$ cat config.mk
export PLATFORM = asap7
export DESIGN_NAME = execute_muldiv_unit
export DESIGN_NICKNAME = d
export VERILOG_FILES = /design/src/rtl/muldiv_pkg.sv /design/src/rtl/muldiv_step.sv /design/src/rtl/execute_muldiv_unit.sv
export SDC_FILE = /design/constraint.sdc
export NUM_CORES = 1
export LEC_CHECK = 0
export BUFFER_PORTS_ARGS = -buffer_cell BUFx4_ASAP7_75t_R
export CAP_MARGIN = 15
export CORE_AREA = 2 2 22.1 27.3
export CORNER = TC
export DETAILED_ROUTE_END_ITERATION = 16
export DIE_AREA = 0 0 24.1 29.3
export PLACE_DENSITY = 0.78
export SYNTH_ARGS = -nofsm -noshare
export SYNTH_HDL_FRONTEND = slang
export SYNTH_SLANG_ARGS = --single-unit
$ cat constraint.sdc
# times in ps, capacitances in fF
create_clock -name clk -period 1430 [get_ports clk]
set_clock_uncertainty 5 [all_clocks]
set_input_delay 214.5 -clock clk [delete_from_list [all_inputs] [get_ports clk]]
set_output_delay 214.5 -clock clk [all_outputs]
set_load 1 [all_outputs]
$ cat src/rtl/muldiv_pkg.sv
// Shared definitions for the RV32M multiply/divide unit: op encodings,
// FSM state type and the iteration count.
package muldiv_pkg;

    localparam int MULDIV_STEPS = 32;

    localparam logic [2:0] MULDIV_MUL    = 3'd0;
    localparam logic [2:0] MULDIV_MULH   = 3'd1;
    localparam logic [2:0] MULDIV_MULHSU = 3'd2;
    localparam logic [2:0] MULDIV_MULHU  = 3'd3;
    localparam logic [2:0] MULDIV_DIV    = 3'd4;
    localparam logic [2:0] MULDIV_DIVU   = 3'd5;
    localparam logic [2:0] MULDIV_REM    = 3'd6;
    localparam logic [2:0] MULDIV_REMU   = 3'd7;

    typedef enum logic [1:0] {
        IDLE = 2'd0,
        MUL  = 2'd1,
        DIV  = 2'd2,
        DONE = 2'd3
    } muldiv_state_t;

    function automatic logic op_is_div(input logic [2:0] f_op);
        return f_op[2];
    endfunction

    function automatic logic op_a_signed(input logic [2:0] f_op);
        return (f_op == MULDIV_MULH) || (f_op == MULDIV_MULHSU) ||
               (f_op == MULDIV_DIV)  || (f_op == MULDIV_REM);
    endfunction

    function automatic logic op_b_signed(input logic [2:0] f_op);
        return (f_op == MULDIV_MULH) || (f_op == MULDIV_DIV) || (f_op == MULDIV_REM);
    endfunction

endpackage

$ cat src/rtl/muldiv_step.sv
// One iteration of the multiply/divide datapath on the shared 2W-bit
// accumulator: radix-2 shift-add for multiply, restoring step for divide.
module muldiv_step #(
    parameter int DATA_WIDTH = 32
) (
    input  logic                      i_div,
    input  logic [2*DATA_WIDTH-1:0]   i_acc,
    input  logic [DATA_WIDTH-1:0]     i_b,
    output logic [2*DATA_WIDTH-1:0]   o_acc
);
    localparam int W = DATA_WIDTH;

    logic [W:0]   w_mul_sum;
    logic [W+1:0] w_trial;

    always_comb begin
        w_mul_sum = {1'b0, i_acc[2*W-1:W]} + (i_acc[0] ? {1'b0, i_b} : {(W+1){1'b0}});
        // shifted remainder can reach W+1 bits before the subtract
        w_trial   = {1'b0, i_acc[2*W-1:W-1]} - {2'b00, i_b};
        if (i_div) begin
            if (w_trial[W+1])
                o_acc = {i_acc[2*W-2:0], 1'b0};
            else
                o_acc = {w_trial[W-1:0], i_acc[W-2:0], 1'b1};
        end else begin
            o_acc = {w_mul_sum, i_acc[W-1:1]};
        end
    end

endmodule

$ cat src/rtl/execute_muldiv_unit.sv
// Multi-cycle RV32M multiply/divide unit for the execute stage.
// Define MULDIV_FAST_MUL_EN for a single-cycle multiplier (divide unchanged).
module execute_muldiv_unit
    import muldiv_pkg::*;
#(
    parameter int DATA_WIDTH     = 32,
    parameter int REG_ADDR_WIDTH = 5,
    parameter int OP_WIDTH       = 3
) (
    input  logic                      clk,
    input  logic                      rst_n,
    input  logic                      kill,
    input  logic                      start,
    input  logic [OP_WIDTH-1:0]       op,
    input  logic [DATA_WIDTH-1:0]     rs1_val,
    input  logic [DATA_WIDTH-1:0]     rs2_val,
    input  logic [REG_ADDR_WIDTH-1:0] rd_in,
    output logic                      stall,
    output logic                      done,
    output logic [DATA_WIDTH-1:0]     result,
    output logic [REG_ADDR_WIDTH-1:0] rd_out
);
    localparam int W  = DATA_WIDTH;
    localparam int CW = $clog2(MULDIV_STEPS);

    muldiv_state_t             r_state;
    muldiv_state_t             w_next_state;
    logic [OP_WIDTH-1:0]       r_op;
    logic [2*W-1:0]            r_acc;
    logic [W-1:0]              r_b;
    logic                      r_neg;
    logic                      r_neg_rem;
    logic [REG_ADDR_WIDTH-1:0] r_rd;
    logic [CW-1:0]             r_cnt;
    logic [W-1:0]              r_result;
    logic [REG_ADDR_WIDTH-1:0] r_rd_out;

    logic           w_a_neg, w_b_neg;
    logic [W-1:0]   w_a_mag, w_b_mag;
    logic           w_div_zero, w_div_ovf, w_special;
    logic [W-1:0]   w_special_res;
    logic [W-1:0]   w_short_res;
    logic [2*W-1:0] w_step_acc;

    function automatic logic [W-1:0] finalize(input logic [OP_WIDTH-1:0] f_op,
                                              input logic [2*W-1:0]      f_acc,
                                              input logic                f_neg,
                                              input logic                f_neg_rem);
        logic [2*W-1:0] prod;
        logic [W-1:0]   quo;
        logic [W-1:0]   rem;
        prod = f_neg     ? -f_acc          : f_acc;
        quo  = f_neg     ? -f_acc[W-1:0]   : f_acc[W-1:0];
        rem  = f_neg_rem ? -f_acc[2*W-1:W] : f_acc[2*W-1:W];
        if (op_is_div(f_op))
            return f_op[1] ? rem : quo;
        else
            return (f_op == MULDIV_MUL) ? prod[W-1:0] : prod[2*W-1:W];
    endfunction

    always_comb begin
        w_a_neg    = op_a_signed(op) & rs1_val[W-1];
        w_b_neg    = op_b_signed(op) & rs2_val[W-1];
        w_a_mag    = w_a_neg ? -rs1_val : rs1_val;
        w_b_mag    = w_b_neg ? -rs2_val : rs2_val;
        w_div_zero = (rs2_val == '0);
        w_div_ovf  = op_b_signed(op) && (rs1_val == {1'b1, {(W-1){1'b0}}}) && (rs2_val == '1);
        w_special  = op_is_div(op) & (w_div_zero | w_div_ovf);
        // op[1] selects remainder
        if (w_div_zero)
            w_special_res = op[1] ? rs1_val : '1;
        else
            w_special_res = op[1] ? '0 : rs1_val;
    end

`ifdef MULDIV_FAST_MUL_EN
    logic [2*W-1:0] w_fast_a, w_fast_b, w_fast_prod;
    always_comb begin
        w_fast_a    = {{W{op_a_signed(op) & rs1_val[W-1]}}, rs1_val};
        w_fast_b    = {{W{op_b_signed(op) & rs2_val[W-1]}}, rs2_val};
        w_fast_prod = w_fast_a * w_fast_b;
        if (op_is_div(op))
            w_short_res = w_special_res;
        else
            w_short_res = (op == MULDIV_MUL) ? w_fast_prod[W-1:0] : w_fast_prod[2*W-1:W];
    end
`else
    assign w_short_res = w_special_res;
`endif

    muldiv_step #(.DATA_WIDTH(DATA_WIDTH)) u_step (
        .i_div (r_state == DIV),
        .i_acc (r_acc),
        .i_b   (r_b),
        .o_acc (w_step_acc)
    );

    always_comb begin
        w_next_state = r_state;
        case (r_state)
            IDLE: begin
                if (start) begin
                    if (op_is_div(op))
                        w_next_state = w_special ? DONE : DIV;
                    else
`ifdef MULDIV_FAST_MUL_EN
                        w_next_state = DONE;
`else
                        w_next_state = MUL;
`endif
                end
            end
            MUL, DIV: begin
                if (r_cnt == CW'(MULDIV_STEPS - 1))
                    w_next_state = DONE;
            end
            DONE:    w_next_state = IDLE;
            default: w_next_state = IDLE;
        endcase
        if (kill)
            w_next_state = IDLE;
    end

    always_ff @(posedge clk) begin
        if (!rst_n) begin
            r_state   <= IDLE;
            r_op      <= '0;
            r_acc     <= '0;
            r_b       <= '0;
            r_neg     <= 1'b0;
            r_neg_rem <= 1'b0;
            r_rd      <= '0;
            r_cnt     <= '0;
            r_result  <= '0;
            r_rd_out  <= '0;
        end else begin
            r_state <= w_next_state;
            case (r_state)
                IDLE: begin
                    if (start && !kill) begin
                        r_op      <= op;
                        r_acc     <= {{W{1'b0}}, w_a_mag};
                        r_b       <= w_b_mag;
                        r_neg     <= w_a_neg ^ w_b_neg;
                        r_neg_rem <= w_a_neg;
                        r_rd      <= rd_in;
                        r_cnt     <= '0;
                        if (w_next_state == DONE) begin
                            r_result <= w_short_res;
                            r_rd_out <= rd_in;
                        end
                    end
                end
                MUL, DIV: begin
                    r_acc <= w_step_acc;
                    r_cnt <= r_cnt + CW'(1);
                    if (w_next_state == DONE) begin
                        r_result <= finalize(r_op, w_step_acc, r_neg, r_neg_rem);
                        r_rd_out <= r_rd;
                    end
                end
                default: ;
            endcase
        end
    end

    assign stall  = rst_n & ((start & (r_state == IDLE) & ~kill) |
                             (r_state == MUL) | (r_state == DIV));
    assign done   = (r_state == DONE);
    assign result = r_result;
    assign rd_out = r_rd_out;

endmodule

-- Yosys cells after proc, flatten, opt, wreduce, memory -nomap -nowiden
Cells that the tools add are included.
- logic and storage cells: 92
- bits in read-only memories: 0
- RAM bits: 0
- memories kept: 0
- input bits: 76
- bits in latches: 0
- register bits after elaboration: 150
- shifts and indexed selects: 0
- reduce and logical (&&, ||, !) cells: 17
- add/subtract/negate cells: 8
- divide/modulo/power cells: 0
- equal/unequal tests: 14
- $mul: 0
- mux-type cells: 32
- bitwise operators: 11
- magnitude comparators: 0
- operators by type and width (operator ; number):
    32-bit two-way mux ; 14
    64-bit two-way mux ; 4
    32-bit negation ; 4
    64-bit case mux with 2 select lines ; 1
    32-bit == test (second input constant) ; 2
    64-bit negation ; 1
    32-bit case mux with 2 select lines ; 1
    33-bit by 32-bit subtractor with 34-bit output ; 1
    32-bit by 33-bit adder with 33-bit output ; 1
    32-bit zero test ; 1
    5-bit two-way mux ; 4
    5-bit case mux with 2 select lines ; 2
    2-bit two-way mux ; 4
    1-bit bitwise AND ; 6
    2-bit == test (second input constant) ; 3
    3-bit == test (second input constant) ; 2
    2-bit inequality test (second input constant) ; 3
    2-bit case mux with 3 select lines ; 1
    5-bit by 1-bit adder with 5-bit output (second input constant) ; 1
    5-bit == test (second input constant) ; 1
    1-bit logical OR ; 5
    2-bit AND reduction ; 2
    4-bit AND reduction ; 1
    3-bit by 1-bit == test with 1-bit output (second input constant) ; 1
    12 further kinds ; 16

-- Longest topological paths before layout
Gate-level depths: netlist of the first run.
- word-level depth: 16
- depth in mapped cells: 21
- depth with buffers taken out: 18

-- Cells and area by module
Synthesis of the first run repeated with hierarchy kept, for this count alone.
- cell total of the unflattened synthesis: 2506
- area total of the unflattened synthesis: 285.360 um^2
- modules (own cells, without submodules) (module ; times used ; area an instance (um^2) ; cells an instance ; sequential area each (um^2)):
    execute_muldiv_unit ; 1 ; 182.221 ; 1529 ; 43.740
    muldiv_step ; 1 ; 103.139 ; 977 ; 0.000

-- Worst setup path after synthesis of the first run
No wires, ideal clock.
- kind: input -> register
- start point: input rs2_val[4]
- end point: register r_result[17], in the netlist result[17]
- arrival time: 824.0 ps
- cell stages on the path: 16
- setup time: 20.6 ps
- path slack: 580.4 ps
- cell sequence: OR5x1 > OR3x1 > OR5x1 > OR5x1 > OR5x1 > OR4x1 > OR3x1 > OR3x1 > OR2x2 > AND4x1 > OR4x1 > BUFx3 > BUFx3 > BUFx3 > NAND2x1 > AND4x1
- word-level cells in the longest chain between the ends: 12
- RTL lines (what ; RTL line ; text):
    start, declared ; execute_muldiv_unit.sv:16 ; input logic [DATA_WIDTH-1:0] rs2_val,
    32-bit == test ; execute_muldiv_unit.sv:67 ; w_div_ovf = op_b_signed(op) && (rs1_val == {1'b1, {(W-1){1'b0}}}) && (rs2_val == '1);
    1-bit logical AND ; execute_muldiv_unit.sv:67 ;
    1-bit OR ; execute_muldiv_unit.sv:68 ; w_special = op_is_div(op) & (w_div_zero | w_div_ovf);
    1-bit bitwise AND ; execute_muldiv_unit.sv:68 ;
    1-bit two-way mux ; execute_muldiv_unit.sv:104 ; w_next_state = w_special ? DONE : DIV;
    2-bit two-way mux ; execute_muldiv_unit.sv:103 ; if (op_is_div(op))
    2-bit two-way mux ; execute_muldiv_unit.sv:102 ; if (start) begin
    2-bit case mux with 3 select lines ; execute_muldiv_unit.sv:100 ; case (r_state)
    2-bit two-way mux ; execute_muldiv_unit.sv:120 ; if (kill)
    2-bit == test ; execute_muldiv_unit.sv:148, execute_muldiv_unit.sv:157 ;
    2-bit inequality test (no source line) ; - ;
    4-bit AND reduction (no source line) ; - ;
    end signal, assigned ; execute_muldiv_unit.sv:149 ; r_result <= w_short_res;
    end signal, assigned ; execute_muldiv_unit.sv:158 ; r_result <= finalize(r_op, w_step_acc, r_neg, r_neg_rem);
    end, declared ; execute_muldiv_unit.sv:35 ; logic [W-1:0] r_result;
Several ways; a longest one is shown, not always the timed one. The select of a mux whose other input is x is not followed.
A chain may end at the register's enable or synchronous reset.

-- Worst setup path after layout of the first run
- start point: input rs2_val[3]
- end point: register r_result[24], in the netlist result[24]
Same word-level chain as after synthesis.

==> impl_metrics.json, run 1 <==
{
  "status": "completed",
  "vias": 24920,
  "p_leak_nw": 302.8,
  "cp-start-kind": "primary input",
  "clock_sinks": 150,
  "synth_top_area_share_pct": 14.60,
  "crit_fanout": 54,
  "wirelength_um": 8412,
  "p_seq_share_pct": 28.1,
  "clkPwrFrac_pct": 31.0,
  "synth_most_common_cell": "AO21x1",
  "path_clk_slew_ps": 14,
  "netSwitchingFraction_pct": 36.54,
  "cp_top_family": "simple AND/OR/NAND/NOR gates",
  "synth_flop_cell": "DFFHQNx1",
  "critPathBufInv": 3,
  "gp_congestion": 0.6368,
  "cts_buffers": 17,
  "relSlewSlack_pct": 23.53,
  "timing.rr.end": "result[20]$_SDFFE_PN0P_",
  "grt_pass1_wl_um": 12390,
  "crit_arrival_ps": 1082,
  "p_total_mw": 0.5214,
  "fin_crit_ps": 1025,
  "finish.utilization_pct": 61.77,
  "drive_above_1_share_pct": 43.03,
  "clock.fmax_mhz": 975.3,
  "initial_utilization_pct": 59.55,
  "reg2reg_from": "r_acc[57]$_SDFFE_PN0P_",
  "syn_avg_cell_area_um2": 0.1168,
  "setup_tns_ps": 0,
  "reg2reg_depth": 15,
  "hold_viol": 0,
  "worst_path_max_delay_cell": "INVx1",
  "synth-seq-cells": 150,
  "p_switching_mw": 0.1905,
  "cts_buffer_depth": 2,
  "synth_largest_area_cell": "DFFHQNx1",
  "hp-start": "rd_out[2]$_SDFFE_PN0P_",
  "cp_cell_sequence": "BUFx4 -> OR5x1 -> OR3x1 -> OR5x1 -> OR5x1 -> OR5x1 -> OR4x1 -> OR3x1 -> OR3x1 -> OR2x2 -> AND4x1 -> OR4x1 -> BUFx3 -> INVx1 -> OA21x2 -> AND4x1 -> AO221x1",
  "internal_power_mw": 0.3306,
  "root_buffer": "BUFx8",
  "cts_resized": 0,
  "rsz0062_at_grt": "no",
  "peakVddDrop_v": 0.001133,
  "cts_tree": "done",
  "wl_per_cell_um": 3.120,
  "yosys_warnings": 1,
  "drcViolationCount": 0,
  "cap_violations": 0,
  "crit_start": "rs2_val[3]",
  "fp.dieH_um": 29.30,
  "row_count": 93,
  "drtAntennaViolNets": 0,
  "ios": 115,
  "clock_latency_ps": 85,
  "fillers": 2610,
  "firstDrtPassIters": 4,
  "finalCritPeriodShare_pct": 71.70,
  "report.final.slew_viol_count": 0,
  "overflow": 0,
  "fp.dieW_um": 24.10,
  "synth_area_um2": 299.6,
  "grt_max_degree": 79,
  "portBuffers": 114,
  "yosys-top-cells-count": "AO21x1, BUFx2, AND2x2",
  "dieArea_um2": 706.1,
  "synthesis.nets": 2643,
  "initialDrtViolationCount": 759,
  "path_class": "in -> reg",
  "worstHoldPathType": "reg -> reg",
  "critPathRequiredTime_ps": 1486,
  "synthTopCellsByArea": "DFFHQNx1, XNOR2x2, AO21x1",
  "worst_slew_pin_slew_ps": 244.7,
  "postCtsSetupBuffers": 0,
  "grt_pass1_vias": 21570,
  "pwr-share-comb_pct": 40.9,
  "design_area_um2": 310.7,
  "cpMostUsedCell": "OR5x1",
  "whs_path_depth": 1,
  "dp_hpwl_um": 6557,
  "routed_via_density": 9.242,
  "critPathMaxStageDelay_ps": 123,
  "end_kind": "flop",
  "synthCells": 2565,
  "coreArea_um2": 503.1,
  "placed_area_um2": 302.3,
  "synthArstFlopShare_pct": 0,
  "ys_types": 42,
  "worstHoldEndpoint": "rd_out[2]$_SDFFE_PN0P_",
  "r2r_slack_ps": 526,
  "fin_nets": 2575,
  "setup_violations": 0,
  "grt.total_usage_pct": 13.68,
  "ys_seq_area_share_pct": 14.60,
  "areaGrowthSynthToFinish_pct": 3.718,
  "diodes": 0,
  "htreeDepth": 4,
  "pwr_density_cell_nw_per_um2": 1678,
  "ctsHoldBuffers": 0
}
==> sequential cells by signal (all words and copies together) (netlist names) <==
register   cells
r_rd           5
r_acc         64
r_b           32
r_state        2
r_neg          1
rd_out         5
r_op           3
r_neg_rem      1
r_cnt          5
result        32
==> per-layer routing <==
metal / wire length (um) / GRT usage (%) / part of all wire [%] / up-vias
M1: - / - / - / 9152
M2: 2723 / 29.53 / 32 / 13590
M3: 4278 / 29.21 / 51 / 2013
M4: 974 / 2.359 / 12 / 159
M5: 430 / 4.965 / 5.1 / 4
M6: 4 / 0 / 0.048 / 2
M7: 0 / 0 / 0 / -
==> worst max path at each step <==
| stage | to | depth (start not counted) |
|---|---|---|
| detailed placement | result[24]$_SDFFE_PN0P_ | 17 |
| floorplan | result[17]$_SDFFE_PN0P_ | 16 |
| global placement | result[24]$_SDFFE_PN0P_ | 17 |
| CTS | result[24]$_SDFFE_PN0P_ | 17 |
| finish | result[24]$_SDFFE_PN0P_ | 17 |
| global route | result[24]$_SDFFE_PN0P_ | 17 |
==> cell usage in the layout (no fill, tap or decap), types with 80 or more instances in the layout <==
| master | instances |
|---|---|
| OA211x2 | 165 |
| NAND2x1 | 150 |
| BUFx4 | 114 |
| XOR2x2 | 90 |
| OR3x1 | 80 |
| AND3x1 | 171 |
| XNOR2x2 | 176 |
| NOR2x1 | 83 |
| DFFHQNx1 | 148 |
| AO21x1 | 251 |
| INVx1 | 138 |
| OA21x2 | 103 |
| AND2x2 | 194 |
==> kinds of logic after synthesis <==
logic type | share of synthesized area (%)
xor+xnor | 14.24
simple gates | 27.06
compound gates | 34.29
fa+ha+maj | 2.370
flops | 14.60
buf+inv | 7.436
==> metrics by stage <==
| step | cells | hold WS (ps) | setup WS, ps |
|---|---|---|---|
| floorplan | 2565 | 51.38 | 580.4 |
| global placement | 2664 | 53.28 | 361.3 |
| detailed placement | 2664 | 53.18 | 354.9 |
| CTS | 2696 | 53.79 | 438.0 |
| global route | 2696 | 56.89 | 403.2 |
| finish | 2696 | 53.74 | 404.6 |
==> power by group through the flow <==
stage	clock, mW	sequential, mW	combinational [mW]
after floorplan	0	0.142	0.186
after global placement	0	0.150	0.208
after detailed placement	0	0.150	0.210
after CTS	0.162	0.146	0.210
after global routing	0.167	0.147	0.219
final	0.162	0.146	0.213
==> final cells by class <==
| cell class | instances | area [um^2] | share of cell area (%) |
|---|---|---|---|
| inverters | 139 | 6.094 | 1.961 |
| multi-input cells | 2055 | 233.6 | 75.17 |
| flip-flops and latches | 150 | 43.77 | 14.09 |
| well taps | 186 | 5.424 | 1.745 |
| clock inverters | 13 | 2.610 | 0.8399 |
| clock buffers | 19 | 5.817 | 1.872 |
| repair buffers | 134 | 13.44 | 4.326 |
Power figures use the tool's default switching activity.
==> run 2: changes to the inputs <==
Settings changed: ABC_AREA from default to 1, CORE_AREA 2 2 22.1 27.3 to 2 2 23.7 29.2, DIE_AREA 0 0 24.1 29.3 to 0 0 25.7 31.2.
Clock period 1430 ps to 917 ps, I/O delays scaled along.
==> run 2 against run 1 <==
- count of clock-buffer cells in the layout shrank 2
- synthesized area grew 12%
- flip-flop and latch count is the same
- die area grew 14%
- critical path depth grew 5
- global-route usage grew 0.78 points
- routed wire length grew 17%
- clock power grew 63%
- design area grew 13%
- critical path type is now reg -> reg
==> impl_metrics.json, run 2 <==
{
  "status": "completed",
  "ys_types": 52,
  "areaGrowthSynthToFinish_pct": 4.541,
  "synth-seq-cells": 150,
  "path_clk_slew_ps": 18,
  "dp_hpwl_um": 8037,
  "clock_sinks": 150,
  "p_total_mw": 0.8359,
  "synthTopCellsByArea": "DFFHQNx1, AOI21x1, NOR2x1",
  "grt.total_usage_pct": 14.45,
  "whs_path_depth": 1,
  "vias": 27590,
  "relSlewSlack_pct": 7.542,
  "synth_most_common_cell": "INVx1",
  "clkPwrFrac_pct": 31.6,
  "setup_violations": 0,
  "rsz0062_at_grt": "no",
  "final_cell_mix": "INVx1, NOR2x1, NAND2x1",
  "synthArstFlopShare_pct": 0,
  "fp.dieH_um": 31.20,
  "path_class": "reg -> reg",
  "largest_reg_flops": 64,
  "portBuffers": 114,
  "worst_path_max_delay_cell": "DFFHQNx2",
  "drcViolationCount": 0,
  "fin_cells": 3368,
  "end_kind": "flop",
  "cts_buffer_depth": 2,
  "diodes": 0,
  "r2r_slack_ps": 165,
  "ios": 115,
  "synthesis.nets": 3227,
  "hp-start": "r_rd[4]$_SDFFE_PN0P_",
  "placed_area_um2": 341.2,
  "yosys-top-cells-count": "INVx1, NOR2x1, NAND2x1",
  "critPathRequiredTime_ps": 985,
  "clock_latency_ps": 89,
  "dp_slack_ps": 186.2,
  "grt_max_degree": 112,
  "finalCritPeriodShare_pct": 81.98,
  "synth_largest_area_cell": "DFFHQNx1",
  "fin_crit_ps": 751.8,
  "peakVddDrop_v": 0.001384,
  "postCtsSetupBuffers": 0,
  "worst_slew_pin_slew_ps": 295.9,
  "synthCells": 3149,
  "cap_violations": 0,
  "dieArea_um2": 801.8,
  "initialDrtViolationCount": 460,
  "cts_tree": "done",
  "hold_viol": 0,
  "drtAntennaViolNets": 0,
  "timing.rr.end": "result[30]$_SDFFE_PN0P_",
  "drive_above_1_share_pct": 25.09,
  "finish.utilization_pct": 60.09,
  "worstHoldEndpoint": "r_rd[4]$_SDFFE_PN0P_",
  "synth_flop_cell": "DFFHQNx1",
  "root_buffer": "BUFx8",
  "hold_slack_ps": 48.29,
  "reg2reg_depth": 22,
  "worstHoldPathType": "reg -> reg",
  "ys_seq_area_share_pct": 13.05,
  "crit_fanout": 28,
  "design_area_um2": 350.4,
  "syn_avg_cell_area_um2": 0.1064,
  "mostFrequentLayoutCell": "INVx1",
  "crit_arrival_ps": 819,
  "netSwitchingFraction_pct": 41.75,
  "routed_via_density": 8.191,
  "cts_resized": 0,
  "setup_tns_ps": 0,
  "synth_area_um2": 335.2,
  "critPathMaxStageDelay_ps": 117,
  "gp_congestion": 0.6610,
  "cpMostUsedCell": "NAND2x1",
  "ctsHoldBuffers": 0,
  "p_switching_mw": 0.3490,
  "clock.fmax_mhz": 1330,
  "htreeDepth": 4,
  "grt_pass1_wl_um": 14540,
  "yosys_warnings": 1,
  "row_count": 100,
  "placed_cells": 3336,
  "coreArea_um2": 583.2,
  "fp.dieW_um": 25.70,
  "pwr_density_cell_nw_per_um2": 2385,
  "fin_nets": 3233,
  "wirelength_um": 9860,
  "initial_utilization_pct": 57.48,
  "overflow": 0,
  "pwr-share-comb_pct": 42.0,
  "synth_top_area_share_pct": 13.05,
  "cts_buffers": 17,
  "p_leak_nw": 329.7,
  "report.final.slew_viol_count": 0,
  "cp-start-kind": "flop",
  "cp_cell_sequence": "BUFx3 -> NOR2x1 -> NAND2x1 -> INVx1 -> NOR2x1 -> NAND2x1 -> NOR2x1 -> NAND2x1 -> OAI21x1 -> AOI21x1 -> INVx2 -> NAND2x1 -> NAND2x1 -> NAND2x1 -> NOR2x1 -> NAND3x1 -> NOR2x1 -> AO21x1 -> OR2x2 -> AOI21x1 -> OAI21x1 -> AOI21x1",
  "p_seq_share_pct": 26.4,
  "internal_power_mw": 0.4866,
  "reg2reg_from": "r_acc[0]$_SDFFE_PN0P_",
  "crit_start": "r_acc[0]$_SDFFE_PN0P_",
  "grt_pass1_vias": 25470,
  "top_register": "r_acc",
  "wl_per_cell_um": 2.928,
  "setup_ws_ps": 165.2,
  "firstDrtPassIters": 6
}
## run 2: changes by cell type in the layout (fill, tap and decap cells not counted), sizes merged, moves of 50 or more
cell    delta
XNOR2    -134
OR2       -54
AND2      -85
INV      +312
OAI21    +234
AOI21    +279
NAND2    +241
AND3      -97
XOR2      +51
OA21      +85
NOR2     +317
OA211    -153
AOI211    -50
## run 2: power groups by stage
| stage | Combinational (mW) | Sequential, mW | Clock (mW) |
|---|---|---|---|
| 2_1_floorplan | 0.302 | 0.221 | 0 |
| 3_3_place_gp | 0.341 | 0.227 | 0 |
| 3_5_place_dp | 0.344 | 0.227 | 0 |
| 4_1_cts | 0.346 | 0.221 | 0.263 |
| 5_1_grt | 0.361 | 0.221 | 0.270 |
| 6_report | 0.351 | 0.221 | 0.264 |
## run 2: layout make-up
cell class	count	area [um^2]
Clock inverter	15	3.966
Clock buffer	17	5.307
Multi-Input combinational cell	2389	256.6
Inverter	453	20.25
Sequential cell	150	43.77
Timing Repair Buffer	144	14.73
Tap cell	200	5.832
Fill cell	3119	232.8
## run 2: per-layer routing
metal	vias to the layer above	track usage (%)	wire length [um]
M7	-	0	0
M2	14860	27.02	2813
M5	2	7.678	804
M3	2114	31.75	5111
M1	10250	-	-
M6	0	0	0
M4	365	3.747	1130
## run 2: cell families (layout without fill, tap and decap cells)
family | after synthesis | in the layout | synth area share (%)
flops | 150 | 150 | 13.05
compound gates | 1062 | 1062 | 35.02
fa+ha+maj | 29 | 29 | 1.179
simple gates | 1115 | 1115 | 31.56
xor+xnor | 183 | 183 | 8.777
buf+inv | 610 | 629 | 10.41
## run 2: worst max path at each step
| stage | to | slack, ps | cells after the start |
|---|---|---|---|
| 2_1_floorplan | result[8]$_SDFFE_PN0P_ | 307 | 18 |
| 3_3_place_gp | result[28]$_SDFFE_PN0P_ | 183 | 20 |
| 4_1_cts | result[30]$_SDFFE_PN0P_ | 189 | 22 |
| 3_5_place_dp | result[30]$_SDFFE_PN0P_ | 186 | 22 |
| 6_report | result[30]$_SDFFE_PN0P_ | 165 | 22 |
| 5_1_grt | result[27]$_SDFFE_PN0P_ | 148 | 24 |
## run 2: critical path, delay by kind of cell (launching register included)
family / cells / cell delay (ps)
AO/OA/AOI/OAI: 6 / 121
buffers and inverters: 3 / 108
flip-flops: 1 / 117
AND/OR/NAND/NOR: 13 / 357
==> run 3: changes to the inputs <==
Clock period 917 ps to 625 ps, I/O delays scaled along.
==> run 3 against run 2 <==
- the flow now finishes with violations (slew limit)
- total power grew 49%
- non-clock buffer count grew 133
- combinational power grew 53%
- flip-flop and latch count is the same
- cell count rose by 3.9%
- first-iteration DRC count is 10% lower
- register-to-register slack worse by 150 ps
- fmax is 22% higher
- global-route usage is 0.086 points higher
- critical path type unchanged
- largest cell class unchanged
==> impl_metrics.json, run 3 (same netlist as run 2, synthesis figures left out) <==
{
  "vias": 28390,
  "drcViolationCount": 0,
  "peakVddDrop_v": 0.002417,
  "cpMostUsedCell": "OAI21x1",
  "routed_via_density": 8.109,
  "end_kind": "flop",
  "cts_buffer_depth": 2,
  "drtAntennaViolNets": 0,
  "dieArea_um2": 801.8,
  "grt.total_usage_pct": 14.54,
  "ios": 115,
  "row_count": 100,
  "cap_violations": 0,
  "areaGrowthSynthToFinish_pct": 8.669,
  "path_clk_slew_ps": 18,
  "status": "finished with violations",
  "design_area_um2": 364.3,
  "grt_pass1_wl_um": 14620,
  "top_register": "r_acc",
  "largest_reg_flops": 64,
  "gp_congestion": 0.6723,
  "fillers": 3026,
  "grt_pass1_vias": 25660,
  "htreeDepth": 4,
  "crit_fanout": 7,
  "clock_latency_ps": 89,
  "fin_nets": 3366,
  "path_class": "reg -> reg",
  "ctsHoldBuffers": 0,
  "hold_slack_ps": 30.88,
  "final_cell_mix": "INVx1, NOR2x1, NAND2x1",
  "finalCritPeriodShare_pct": 98.32,
  "clock_sinks": 150,
  "critPathRequiredTime_ps": 690,
  "worst_slew_pin_slew_ps": 322.7,
  "placed_cells": 3451,
  "rsz0062_at_grt": "yes",
  "firstDrtPassIters": 4,
  "critPathMaxStageDelay_ps": 66,
  "critPathBufInv": 4,
  "clock.fmax_mhz": 1627,
  "pwr_density_cell_nw_per_um2": 3409,
  "cts_buffers": 17,
  "cp_cell_sequence": "BUFx6f -> BUFx3 -> NOR2x1 -> XOR2x2 -> NAND2x1 -> NOR2x1 -> AOI21x1 -> OAI21x1 -> OR2x2 -> NAND2x1 -> OAI21x1 -> INVx2 -> NAND2x1 -> NOR2x1 -> AND2x2 -> NAND3x1 -> INVx2 -> AND2x2 -> OAI21x1 -> AOI21x1 -> OAI21x1 -> AOI21x1",
  "placed_area_um2": 351.9,
  "relSlewSlack_pct": -0.8334,
  "fp.dieW_um": 25.70,
  "p_total_mw": 1.242,
  "cp_top_family": "simple AND/OR/NAND/NOR gates",
  "crit_arrival_ps": 680,
  "fin_crit_ps": 614.5,
  "fin_cells": 3501,
  "wl_per_cell_um": 2.855,
  "finish.utilization_pct": 62.46,
  "mostFrequentLayoutCell": "INVx1",
  "cp-start-kind": "flop",
  "p_leak_nw": 358.9,
  "setup_violations": 0,
  "report.final.slew_viol_count": 15,
  "violations": "slew limit",
  "hold_viol": 0,
  "fp.dieH_um": 31.20,
  "initialDrtViolationCount": 412,
  "drive_above_1_share_pct": 28.81,
  "cts_tree": "done",
  "initial_utilization_pct": 57.48,
  "root_buffer": "BUFx8",
  "dp_hpwl_um": 8197,
  "grt_max_degree": 112,
  "diodes": 0,
  "wirelength_um": 9997,
  "coreArea_um2": 583.2,
  "worst_path_max_delay_cell": "DFFHQNx2",
  "worstHoldPathType": "in -> reg",
  "overflow": 0,
  "portBuffers": 114
}
[run 3: changes by cell type in the layout (fill, tap and decap cells not counted), sizes merged]
cell and delta:
INV -2, CKINVDC +2, BUF +133
[run 3: tightest hold or removal path, stage by stage]
cell	delay (ps)
BUFx4	23
OAI21x1	12
AOI21x1	9
[run 3: final timing paths]
kind                    startpoint                       to  slack, ps  cells after the start
min                       rd_in[4]     r_rd[4]$_SDFFE_PN0P_         31                      3
max reg2reg  r_acc[0]$_SDFFE_PN0P_  result[25]$_SDFFE_PN0P_         11                     22
max          r_acc[0]$_SDFFE_PN0P_  result[25]$_SDFFE_PN0P_         11                     22
min reg2reg   r_rd[4]$_SDFFE_PN0P_     r_rd[4]$_SDFFE_PN0P_         48                      1
[run 3: cell type report]
cell class              instances  area [um^2]  area share [%]
multi-input cells            2389        257.0           70.56
flip-flops and latches        150        43.92           12.06
repair buffers                277        27.47           7.541
inverters                     453        20.32           5.580
well taps                     200        5.832           1.601
clock buffers                  17        5.307           1.457
clock inverters                15        4.374           1.201
[run 3: timing repair]
action,CTS,global route
setup buffers,0,17
gates resized for setup,0,32
endpoints found under the setup margin,0,21
[run 3: metrics by stage]
stage	setup TNS, ps	worst slack (ps)
final	0	10.52
after global routing	-4.278	-4.226
after CTS	0	8.198
after detailed placement	0	4.886
after global placement	0	8.611
after floorplan	0	58.58
[run 3: where the power goes]
group	total (mW)	leakage (nW)	internal, mW	switching, mW
Clock	0.386	11.5	0.206	0.180
Sequential	0.318	34.0	0.304	0.0143
Combinational	0.537	313	0.216	0.321
Total	1.24	359	0.726	0.515
[run 3: per-layer routing]
layer  share of wire [%]  track usage (%)  wire [um]  vias to the layer above
M7                  0.13           0.1671         13                        -
M6                 0.010                0          1                        4
M5                   6.7            6.153        668                        6
M4                    11            3.221       1091                      345
M3                    54            33.59       5383                     2091
M2                    28            27.00       2839                    15430
M1                     -                -          -                    10520
